<file path="src/rtl/cpu_core.sv">
// cpu_core: multi-cycle accumulator CPU with one shared memory port.
// Instruction fetch, operand fetch and data access all go through the same
// req/ack port. The handshake can stall for any number of cycles.
//   clk, rst            : rising-edge clock, synchronous active-high reset
//   mem_addr/req/we     : request address, request valid, write enable
//   mem_wdata           : store data (always the A register)
//   mem_rdata/mem_ack   : read data, and the cycle in which the request completes
//   halted, acc, pc_out : debug view of the HALT state, the A register and the PC
module cpu_core #(
   parameter int unsigned DATA_W   = 8,
   parameter int unsigned ADDR_W   = 8,
   parameter int unsigned RESET_PC = 1
) (
   input  logic              clk,
   input  logic              rst,
   output logic [ADDR_W-1:0] mem_addr,
   output logic              mem_req,
   output logic              mem_we,
   output logic [DATA_W-1:0] mem_wdata,
   input  logic [DATA_W-1:0] mem_rdata,
   input  logic              mem_ack,
   output logic              halted,
   output logic [DATA_W-1:0] acc,
   output logic [ADDR_W-1:0] pc_out
);

   localparam logic [ADDR_W-1:0] PC_RST = ADDR_W'(RESET_PC);

   localparam logic [3:0] OP_LDA  = 4'h1, OP_LDB = 4'h2, OP_ADDI = 4'h3,
                          OP_ADDB = 4'h4, OP_SUBI = 4'h5, OP_SUBB = 4'h6,
                          OP_STA  = 4'h7, OP_LDM = 4'h8, OP_JMP  = 4'h9,
                          OP_JZ   = 4'hA, OP_JC  = 4'hB, OP_HALT = 4'hC;

   typedef enum logic [2:0] {S_FETCH, S_DECODE, S_OPERAND, S_MEM, S_HALT} state_t;

   state_t            state_q, state_d;
   logic [ADDR_W-1:0] pc_q, pc_d;
   logic [DATA_W-1:0] a_q, a_d, b_q, b_d, ir_q, ir_d, opr_q, opr_d;
   logic              z_q, z_d, c_q, c_d;

   logic [3:0]        op;
   logic [DATA_W-1:0] alu_opnd;
   logic [DATA_W:0]   add_res, sub_res;
   logic [ADDR_W-1:0] rd_addr, opr_addr;
   logic              unused_bits;

   // Address operands are truncated or zero-extended to ADDR_W.
   assign rd_addr     = ADDR_W'(mem_rdata);
   assign opr_addr    = ADDR_W'(opr_q);
   assign unused_bits = ^{ir_q, opr_q};

   assign op = ir_q[3:0];

   // Register-operand ops execute in DECODE. Immediate ops execute on the
   // OPERAND ack, and take their operand straight from the read bus.
   // The extra top bit holds the carry for an add, or the borrow for a subtract.
   assign alu_opnd = (state_q == S_DECODE) ? b_q : mem_rdata;
   assign add_res  = {1'b0, a_q} + {1'b0, alu_opnd};
   assign sub_res  = {1'b0, a_q} - {1'b0, alu_opnd};

   always_comb begin
      state_d = state_q;
      pc_d    = pc_q;
      a_d     = a_q;
      b_d     = b_q;
      ir_d    = ir_q;
      opr_d   = opr_q;
      z_d     = z_q;
      c_d     = c_q;
      case (state_q)
         S_FETCH: if (mem_ack) begin
            ir_d    = mem_rdata;
            pc_d    = pc_q + 1'b1;
            state_d = S_DECODE;
         end
         S_DECODE: begin
            state_d = S_FETCH;
            case (op)
               OP_ADDB: begin
                  a_d = add_res[DATA_W-1:0];
                  c_d = add_res[DATA_W];
                  z_d = (a_d == '0);
               end
               OP_SUBB: begin
                  a_d = sub_res[DATA_W-1:0];
                  c_d = sub_res[DATA_W];
                  z_d = (a_d == '0);
               end
               OP_HALT: state_d = S_HALT;
               OP_LDA, OP_LDB, OP_ADDI, OP_SUBI, OP_STA, OP_LDM,
               OP_JMP, OP_JZ, OP_JC: state_d = S_OPERAND;
               default: ;
            endcase
         end
         S_OPERAND: if (mem_ack) begin
            opr_d   = mem_rdata;
            pc_d    = pc_q + 1'b1;
            state_d = S_FETCH;
            case (op)
               OP_LDA: begin
                  a_d = mem_rdata;
                  z_d = (a_d == '0);
               end
               OP_LDB: b_d = mem_rdata;
               OP_ADDI: begin
                  a_d = add_res[DATA_W-1:0];
                  c_d = add_res[DATA_W];
                  z_d = (a_d == '0);
               end
               OP_SUBI: begin
                  a_d = sub_res[DATA_W-1:0];
                  c_d = sub_res[DATA_W];
                  z_d = (a_d == '0);
               end
               OP_STA, OP_LDM: state_d = S_MEM;
               OP_JMP: pc_d = rd_addr;
               OP_JZ:  if (z_q) pc_d = rd_addr;
               OP_JC:  if (c_q) pc_d = rd_addr;
               default: ;
            endcase
         end
         S_MEM: if (mem_ack) begin
            state_d = S_FETCH;
            if (op == OP_LDM) begin
               a_d = mem_rdata;
               z_d = (a_d == '0);
            end
         end
         default: ;  // S_HALT: only reset leaves
      endcase
   end

   always_ff @(posedge clk) begin
      if (rst) begin
         state_q <= S_FETCH;
         pc_q    <= PC_RST;
         a_q     <= '0;
         b_q     <= '0;
         ir_q    <= '0;
         opr_q   <= '0;
         z_q     <= 1'b0;
         c_q     <= 1'b0;
      end else begin
         state_q <= state_d;
         pc_q    <= pc_d;
         a_q     <= a_d;
         b_q     <= b_d;
         ir_q    <= ir_d;
         opr_q   <= opr_d;
         z_q     <= z_d;
         c_q     <= c_d;
      end
   end

   // Port outputs come only from registered state, so they hold steady
   // across wait cycles. The only exception is the rst gate on req/we.
   always_comb begin
      mem_req = 1'b0;
      mem_we  = 1'b0;
      if (!rst) begin
         case (state_q)
            S_FETCH, S_OPERAND: mem_req = 1'b1;
            S_MEM: begin
               mem_req = 1'b1;
               mem_we  = (op == OP_STA);
            end
            default: ;
         endcase
      end
   end

   assign mem_addr  = (state_q == S_MEM) ? opr_addr : pc_q;
   assign mem_wdata = a_q;
   assign halted    = (state_q == S_HALT);
   assign acc       = a_q;
   assign pc_out    = pc_q;

endmodule
</file>
<file path="config.mk">
export PLATFORM = ihp-sg13g2
export DESIGN_NAME = cpu_core
export DESIGN_NICKNAME = d
export VERILOG_FILES = /design/src/rtl/cpu_core.sv
export SDC_FILE = /design/constraint.sdc
export NUM_CORES = 1
export LEC_CHECK = 0
export BUFFER_PORTS_ARGS = -buffer_cell sg13g2_buf_2
export CAP_MARGIN = 20
export CORE_MARGIN = 20
export CORE_UTILIZATION = 50
export DETAILED_ROUTE_END_ITERATION = 16
export GPL_ROUTABILITY_DRIVEN = 0
export PLACE_DENSITY = 0.7
export SLEW_MARGIN = 20
export SYNTH_ARGS = -nofsm -noshare
export SYNTH_HDL_FRONTEND = slang
export SYNTH_SLANG_ARGS = --single-unit
</file>
<file path="constraint.sdc">
create_clock -name clk -period 2.5 [get_ports clk]
set_input_delay 0.25 -clock clk [delete_from_list [all_inputs] [get_ports clk]]
set_output_delay 0.25 -clock clk [all_outputs]
set_load 0.03 [all_outputs]
</file>
==> summary.txt, run 1 <==
Outcome
  • Status: finished clean

Drt
  • Detailed Route WL: 14.2 mm
  • Vias per cell: 6.51
  • Drt wl/cell: 25.2 um
  • Pre-antenna DRT Iters: 5
  • Antenna-violating nets left: 0
  • DR DRC count: 0
  • Initial DRC Count: 311
  • Detailed-route via count: 3658

Floorplanning
  • Core Box Area: 11700 um2
  • Die W: 151 um
  • Row count: 28
  • DIE HEIGHT: 151 um
  • Starting Density: 0.526
  • Number of top-level pins: 46
  • Die ar.: 22800 um2
  • Tap cells: 0

Timing
  • Clock Skew: 0.00739 ns
  • Fin. Hold Viols: 0
  • Worst-margin pin slew: 0.405 ns
  • Final setup violation count: 0
  • Final worst-path cycle share: 0.876
  • Min Tclk post-route: 2.19 ns
  • Relative slew slack: 0.839
  • Max Slew Vio Count: 0
  • Unrepaired setup endpoints after global routing: no
  • Pins over their fanout limit: 0
  • Peak Freq: 0.457 GHz
  • Post-route setup TNS: 0 ns

Global routing
  • Overflow after GRT: 0
  • Initial antenna violation count: 0
  • First-pass GRT wire length: 22.0 mm
  • Largest net degree at the start of global routing: 9
  • Total GRT Usage: 0.0852
  • Vias in the first global route: 3480

Pwr
  • Max IR drop VDD: 3900 uV
  • Reg power frac: 0.613
  • Internal: 1.14 mW
  • Standby leakage power: 321 nW
  • Tot Pwr: 1.50 mW
  • Clk network pwr share: 0.215
  • Gate power share: 0.172
  • Power per Cell Area: 218 nW/um2
  • Switch share: 0.243
  • NetSw: 0.365 mW

Yosys
  • Mapped cell area: 6180 um2
  • Cell taking the most area after synthesis: dfrbpq_1
  • Yosys top cell area share: 0.325
  • Ys flop type: dfrbpq_1
  • Area contributors post-synth: dfrbpq_1, nand2_1, a21oi_1, o21ai_1, mux2_1
  • Post-synth top cells: nand2_1, a21oi_1, dfrbpq_1, buf_1, o21ai_1
  • Warnings, synthesis: 1
  • Synthesis-stage register bit count: 41
  • Sequential area share after synthesis: 0.325
  • Count leader, synth: nand2_1
  • Post-Syn Area per Cell: 13.0 um2
  • Synth unique cells: 36
  • Syn Inst Count: 475

Worst setup path
  • CP delay by family, top: compound AO/OA/AOI/OAI gates
  • CP max-delay cell: dfrbpq_1
  • CP cell instances: nor2b_1 > buf_1 > nand4_1 > nand4_1 > a22oi_1 > o21ai_1 > a21oi_1 > o21ai_1 > nand3_1 > a21o_1 > a221oi_1
  • CP Max Fanout: 8
  • Data required, critical path: 2.60 ns
  • Crit Path Category: reg2reg
  • CP Launch Type: register
  • Worst Path Arrival: 2.29 ns
  • WP buf/inv: 1
  • Critical Path Max Stage Delay: 0.26 ns
  • CP Capture Type: register

Run
  • Max_cap viols: 0

Clock network
  • CTS Hold Bufs: 0
  • Post_cts resized: 0
  • Clk Latency, worst-skew pair: 0.24 ns
  • CTS H-tree depth: 3
  • CTS tree: built
  • Maximum clock path buffer count: 2
  • Setup Fix Bufs, Post-CTS: 0
  • Num CTS Buffers: 9
  • Clk slew on worst S/H paths: 0.05 ns
  • Clock Sinks: 41
  • Clock root buffer: buf_4

Layout
  • Final #Nets: 568
  • Synthesis-to-finish area growth: 11.7%
  • Share of cells above drive strength 1: 0.105
  • Fin area: 6900 um2
  • Ant diodes: 0

Hold path
  • Min-Delay Path Class: in2reg

Place
  • Port buffer count: 45
  • DP HPWL: 10.8 mm
  • Area after DPL: 6730 um2
final timing paths:
path / start / to / slack [ns] / cells after the start
hold reg to reg: opr_addr[5] / opr_addr[5] / 0.30 / 2
setup / recovery: state_q[0] / acc[6] / 0.31 / 11
hold / removal: mem_rdata[7] / b_q[7] / 0.24 / 3
setup reg to reg: state_q[0] / acc[6] / 0.31 / 11
layout by cell type, fill, tap and decap left out, types with 5 or more instances in the layout:
cell type,netlist,layout
a21o_1,10,10
a21oi_1,48,48
a221oi_1,17,17
a22oi_1,13,13
and2_1,13,13
buf_1,40,30
buf_2,1,45
buf_4,1,9
dfrbpq_1,41,41
inv_1,19,26
mux2_1,18,18
nand2_1,69,69
nand2b_1,20,20
nand3_1,13,13
nand4_1,7,7
nor2_1,37,37
nor3_1,14,14
nor4_1,10,10
o21ai_1,38,38
or2_1,7,7
tiehi,1,41
xnor2_1,10,10
xor2_1,5,5
worst reg2reg max path: cells and delay by family, from the launching register on:
kind | cells | stage delay (ns)
flops | 1 | 0.26
simple gates | 4 | 0.68
compound gates | 6 | 0.91
buf+inv | 1 | 0.19
through the flow:
stage / instances / setup WS, ns / util / hold WS, ns
2_1_floorplan: 515 / 0.737 / - / 0.277
6_report: 562 / 0.311 / 0.588 / 0.240
3_5_place_dp: 546 / 0.380 / 0.574 / 0.294
5_1_grt: 562 / 0.120 / 0.588 / 0.229
3_3_place_gp: 546 / 0.453 / 0.574 / 0.286
4_1_cts: 562 / 0.358 / 0.588 / 0.233
registers in the layout, indices dropped and copies added, names as in the netlist:
signal	count
z_q	1
b_q	8
acc	8
ir_q	4
state_q	3
c_q	1
pc_out	8
opr_addr	8
layer usage:
layer,vias to the layer above,wire length (um),GRT usage
Metal1,1814,-,-
Metal2,1671,7100,0.214
Metal3,169,6210,0.135
Metal4,4,845,0.000410
Metal5,-,15,0
power groups by stage:
stage | Combinational (mW) | Sequential, mW | Clock [mW]
2_1_floorplan | 0.189 | 0.932 | 0
3_3_place_gp | 0.249 | 0.932 | 0
3_5_place_dp | 0.252 | 0.932 | 0
4_1_cts | 0.254 | 0.919 | 0.331
5_1_grt | 0.281 | 0.920 | 0.353
6_report | 0.258 | 0.920 | 0.323
final cells by class:
cell class	instances	area, um2
multi-input cells	370	3700
fillers	695	4830
flip-flops and latches	41	2010
clock buffers	9	131
clock inverters	7	38.1
inverters	19	103
tie cells	41	298
repair buffers	75	626
cell families after synthesis:
| family | share of synthesized area |
|---|---|
| xor gates and xnor gates | 0.0352 |
| and+or+nand+nor | 0.292 |
| DFF | 0.325 |
| muxes | 0.0590 |
| buffers and inverters | 0.0752 |
| other | 0.00117 |
| AOI/OAI and AO/OA | 0.212 |
No activity file was read; power rests on OpenSTA's default activity.
==> run 2: changes to the inputs <==
CTS_BUF_LIST = sg13g2_buf_8   (was not set)
==> run 2 against run 1 <==
Effect of this change: via count decreased by 0.49%; clock power increased by 49%; combinational power about the same; setup slack improved by 0.0058 ns; critical path depth unchanged; worst hold slack improved by 0.058 ns; final area increased by 1.2%; first-iteration DRC count decreased by 10%; clock skew decreased by 0.0039 ns; sequential cell count unchanged; critical path type unchanged.
==> summary.txt, run 2 (same netlist as run 1, synthesis figures left out) <==
Outcome
  • Status: finished clean

Timing
  • Max Slew Vio Count: 0
  • Fin. Hold Viols: 0
  • Final setup violation count: 0
  • Pins over their fanout limit: 0
  • Final worst-path setup slack: 0.316 ns
  • Unrepaired setup endpoints after global routing: no
  • Post-route setup TNS: 0 ns
  • Clock Skew: 0.00353 ns
  • Min Tclk post-route: 2.18 ns
  • Worst-margin pin slew: 0.408 ns
  • Final worst-path cycle share: 0.873
  • Peak Freq: 0.458 GHz
  • Relative slew slack: 0.837

Floorplanning
  • Row count: 28
  • Tap cells: 0
  • Die ar.: 22800 um2
  • Die W: 151 um
  • Core Box Area: 11700 um2
  • Starting Density: 0.526
  • Number of top-level pins: 46
  • DIE HEIGHT: 151 um

Layout
  • Share of cells above drive strength 1: 0.105
  • Ant diodes: 0
  • Final Util: 0.595
  • Area of the multi-input gates: 3700 um2
  • Synthesis-to-finish area growth: 13.0%
  • Most frequent cells in the layout: nand2_1, a21oi_1, buf_2
  • Filler instances: 685
  • Non-filler cells, final: 562
  • Register area: 2010 um2
  • Final #Nets: 568
  • Commonest non-fill, non-tap cell in the layout: nand2_1

Pwr
  • Power per Cell Area: 238 nW/um2
  • Max IR drop VDD: 2960 uV
  • Standby leakage power: 319 nW

Global routing
  • Overflow after GRT: 0
  • Initial antenna violation count: 0
  • Largest net degree at the start of global routing: 9
  • First-pass GRT wire length: 22.1 mm
  • Total GRT Usage: 0.0852
  • Vias in the first global route: 3488

Run
  • Max_cap viols: 0

Place
  • Pre-CTS setup slack: 0.380 ns
  • DP HPWL: 10.8 mm
  • Placed Cells: 546
  • Port buffer count: 45

Worst setup path
  • CP Capture Type: register
  • Flop2flop setup slack: 0.32 ns
  • CP Max Fanout: 8
  • Reg2reg start: state_q[0]
  • Worst Path Arrival: 2.22 ns
  • Critical R2R Capture: acc[6]
  • Crit Path Category: reg2reg
  • Reg2Reg Depth: 11
  • Data required, critical path: 2.54 ns
  • CP Launch Type: register

Drt
  • Antenna-violating nets left: 0
  • Vias per cell: 6.48
  • Detailed Route WL: 14.2 mm
  • Pre-antenna DRT Iters: 4
  • DR DRC count: 0
  • Drt wl/cell: 25.2 um
  • Initial DRC Count: 280
  • Detailed-route via count: 3640

Clock network
  • Post_cts resized: 0
  • Setup Fix Bufs, Post-CTS: 0
  • Clk Latency, worst-skew pair: 0.17 ns
  • CTS Hold Bufs: 0
  • Clock Sinks: 41
  • Clk slew on worst S/H paths: 0.03 ns
  • Num CTS Buffers: 9
  • Clock root buffer: buf_8
  • CTS tree: built
  • Maximum clock path buffer count: 2
  • CTS H-tree depth: 3

Hold path
  • Hold depth: 2
  • Hold_sp: opr_addr[5]
  • Worst Hold End: opr_addr[5]
  • Min-Delay Path Class: reg2reg
run 2: cell type report:
type	count	area share
Multi-Input combinational cell	370	0.529
Sequential cell	41	0.288
Timing Repair Buffer	75	0.0896
Tie cell	41	0.0426
Clock buffer	9	0.0304
Inverter	19	0.0148
Clock inverter	7	0.00546
run 2: power by group:
group | internal [mW] | switching (mW)
clock | 0.274 | 0.206
sequential | 0.908 | 0.0157
combinational | 0.0911 | 0.168
run 2: metrics by stage:
step	total power [mW]	area (um2)	hold slack [ns]
finish	1.66	6980	0.298
global route	1.72	6980	0.303
CTS	1.66	6980	0.300
detailed placement	1.18	6730	0.294
global placement	1.18	6730	0.286
floorplan	1.12	6470	0.277
run 2: worst max path at each step:
stage               start  endpoint  cells past startpoint
6_report       state_q[0]    acc[6]                     11
5_1_grt        state_q[0]       z_q                     11
4_1_cts        state_q[0]       z_q                     11
3_5_place_dp   state_q[0]    acc[6]                     11
3_3_place_gp   state_q[0]       z_q                     11
2_1_floorplan  state_q[1]    acc[6]                     12
run 2: metal layers:
metal   vias to the layer above  GRT usage  wire length [um]
Metal5                        -          0                 1
Metal4                        2   0.000410               691
Metal2                     1676      0.212              7200
Metal1                     1816          -                 -
Metal3                      146      0.137              6270
run 2: worst max-delay path, stage by stage (launching register included):
cell and delay (ns):
dfrbpq_1 0.25, nor2b_1 0.19, buf_1 0.19, nand4_1 0.23, nand4_1 0.11, a22oi_1 0.14, o21ai_1 0.18, a21oi_1 0.15
o21ai_1 0.14, nand3_1 0.16, a21o_1 0.16, a221oi_1 0.13
==> run 3: changes to the inputs <==
clock period = 2.05 ns   (was 2.5 ns; I/O delays follow)
==> run 3 against run 2 <==
Effect of this change: clock power up 18%; first-iteration DRC count rose by 5.0%; die area is the same; non-clock buffer count increased by 26; critical path type unchanged; largest cell class unchanged; largest power group unchanged.
==> summary.txt, run 3 (same netlist as run 1, synthesis figures left out) <==
Outcome
  • Status: finished clean

Worst setup path
  • Data required, critical path: 2.08 ns
  • CP cell instances: nand2b_2 > o21ai_1 > a21oi_1 > o21ai_1 > buf_1 > buf_1 > buf_1 > buf_1 > buf_1 > buf_1 > buf_1 > buf_1 > xor2_1 > a22oi_1 > a221oi_1
  • CP Capture Type: register
  • Critical Path Max Stage Delay: 0.21 ns
  • Worst Path Arrival: 2.01 ns
  • WP buf/inv: 8
  • CP delay by family, top: compound AO/OA/AOI/OAI gates
  • CP Max Fanout: 4
  • CP most frequent cell: buf_1
  • Crit Path Category: reg2reg
  • CP startpoint: state_q[1]
  • CP max-delay cell: dfrbpq_1
  • CP Launch Type: register
  • Reg2reg start: state_q[1]

Timing
  • Pins over their fanout limit: 0
  • Fin. Hold Viols: 0
  • Final setup violation count: 0
  • Peak Freq: 0.504 GHz
  • Final worst-path setup slack: 0.0676 ns
  • Post-route setup TNS: 0 ns
  • Relative slew slack: 0.849
  • Max Slew Vio Count: 0
  • Final worst-path cycle share: 0.967
  • Worst-margin pin slew: 0.379 ns
  • Min Tclk post-route: 1.98 ns
  • Clock Skew: 0.00267 ns

Drt
  • Antenna-violating nets left: 0
  • Detailed-route via count: 3703
  • Metal4 Wirelength: 783 um
  • Detailed Route WL: 14.4 mm
  • Drt wl/cell: 24.4 um
  • Vias per cell: 6.30
  • Routed Metal2 length: 7.32 mm
  • Initial DRC Count: 294
  • Pre-antenna DRT Iters: 4
  • WL Metal3: 6.24 mm
  • DR DRC count: 0

Global routing
  • First-pass GRT wire length: 21.9 mm
  • Total GRT Usage: 0.0845
  • Vias in the first global route: 3422
  • Initial antenna violation count: 0
  • Overflow after GRT: 0
  • Largest net degree at the start of global routing: 9

Pwr
  • Standby leakage power: 309 nW
  • Max IR drop VDD: 4300 uV
  • Power per Cell Area: 282 nW/um2
  • Tot Pwr: 2.03 mW

Place
  • Pre-CTS setup slack: 0.117 ns
  • Port buffer count: 45
  • DP HPWL: 11.0 mm
  • Area after DPL: 6790 um2

Floorplanning
  • Tap cells: 0
  • Starting Density: 0.526
  • DIE HEIGHT: 151 um
  • Core Box Area: 11700 um2
  • Number of top-level pins: 46
  • Die W: 151 um
  • Row count: 28
  • Die ar.: 22800 um2

Clock network
  • Maximum clock path buffer count: 2
  • Num CTS Buffers: 9
  • Clk slew on worst S/H paths: 0.03 ns
  • CTS tree: built
  • Clock root buffer: buf_8
  • Clk Latency, worst-skew pair: 0.17 ns
  • CTS H-tree depth: 3
  • Clock Sinks: 41

Layout
  • Final Util: 0.615
  • Commonest non-fill, non-tap cell in the layout: nand2_1
  • Share of cells above drive strength 1: 0.117
  • Synthesis-to-finish area growth: 16.9%
  • Filler instances: 673
  • Final #Nets: 594
  • Fin area: 7220 um2
  • Ant diodes: 0
  • Most frequent cells in the layout: nand2_1, buf_1, buf_2

Hold path
  • Hold_sp: rst
  • Min-Delay Path Class: in2reg

Run
  • Max_cap viols: 0
-- run 3: changes by cell type in the layout (fill, tap and decap cells not counted), sizes merged --
cell  before  now
buf       84  110
-- run 3: layout make-up --
class                   count  area, um2  area share
flip-flops and latches     41       2010       0.278
clock inverters             7       38.1     0.00528
repair buffers            101        842       0.117
tie cells                  41        298      0.0412
multi-input cells         370       3720       0.515
inverters                  19        105      0.0146
clock buffers               9        212      0.0294
-- run 3: final timing paths --
| check | to | slack (ns) | cells past startpoint |
|---|---|---|---|
| worst max-delay path | acc[2] | 0.07 | 15 |
| worst min-delay path | b_q[6] | 0.20 | 2 |
| worst max register to register | acc[2] | 0.07 | 15 |
| worst min register to register | opr_addr[4] | 0.30 | 2 |
-- run 3: through the flow --
stage,hold WS [ns],std cells
floorplan,0.277,515
global placement,0.288,554
detailed placement,0.294,554
CTS,0.196,570
global route,0.204,588
finish,0.201,588
-- run 3: what timing repair did --
item                                   CTS  global route
setup endpoints to repair                0             6
hold buffers                             0             0
setup buffers                            0            18
endpoints found under the hold margin    0             0
gates resized for setup                  0             7
-- run 3: power breakdown --
part | internal (mW) | switching (mW)
Combinational | 0.128 | 0.212
Sequential | 1.11 | 0.0180
Clock | 0.333 | 0.235
Total | 1.57 | 0.465
-- run 3: metal layers --
metal,GRT usage,up-vias,share of wire
Metal1,-,1870,-
Metal2,0.210,1679,0.51
Metal3,0.136,152,0.43
Metal4,0,2,0.055
Metal5,0,-,0.0013
-- run 3: worst reg2reg max path: cells and delay by family, from the launching register on --
family                 cells  stage delay, ns
buffers and inverters      8            0.65
AO/OA/AOI/OAI              5            0.74
XOR/XNOR                   1            0.10
flip-flops                 1            0.21
AND/OR/NAND/NOR            1            0.15
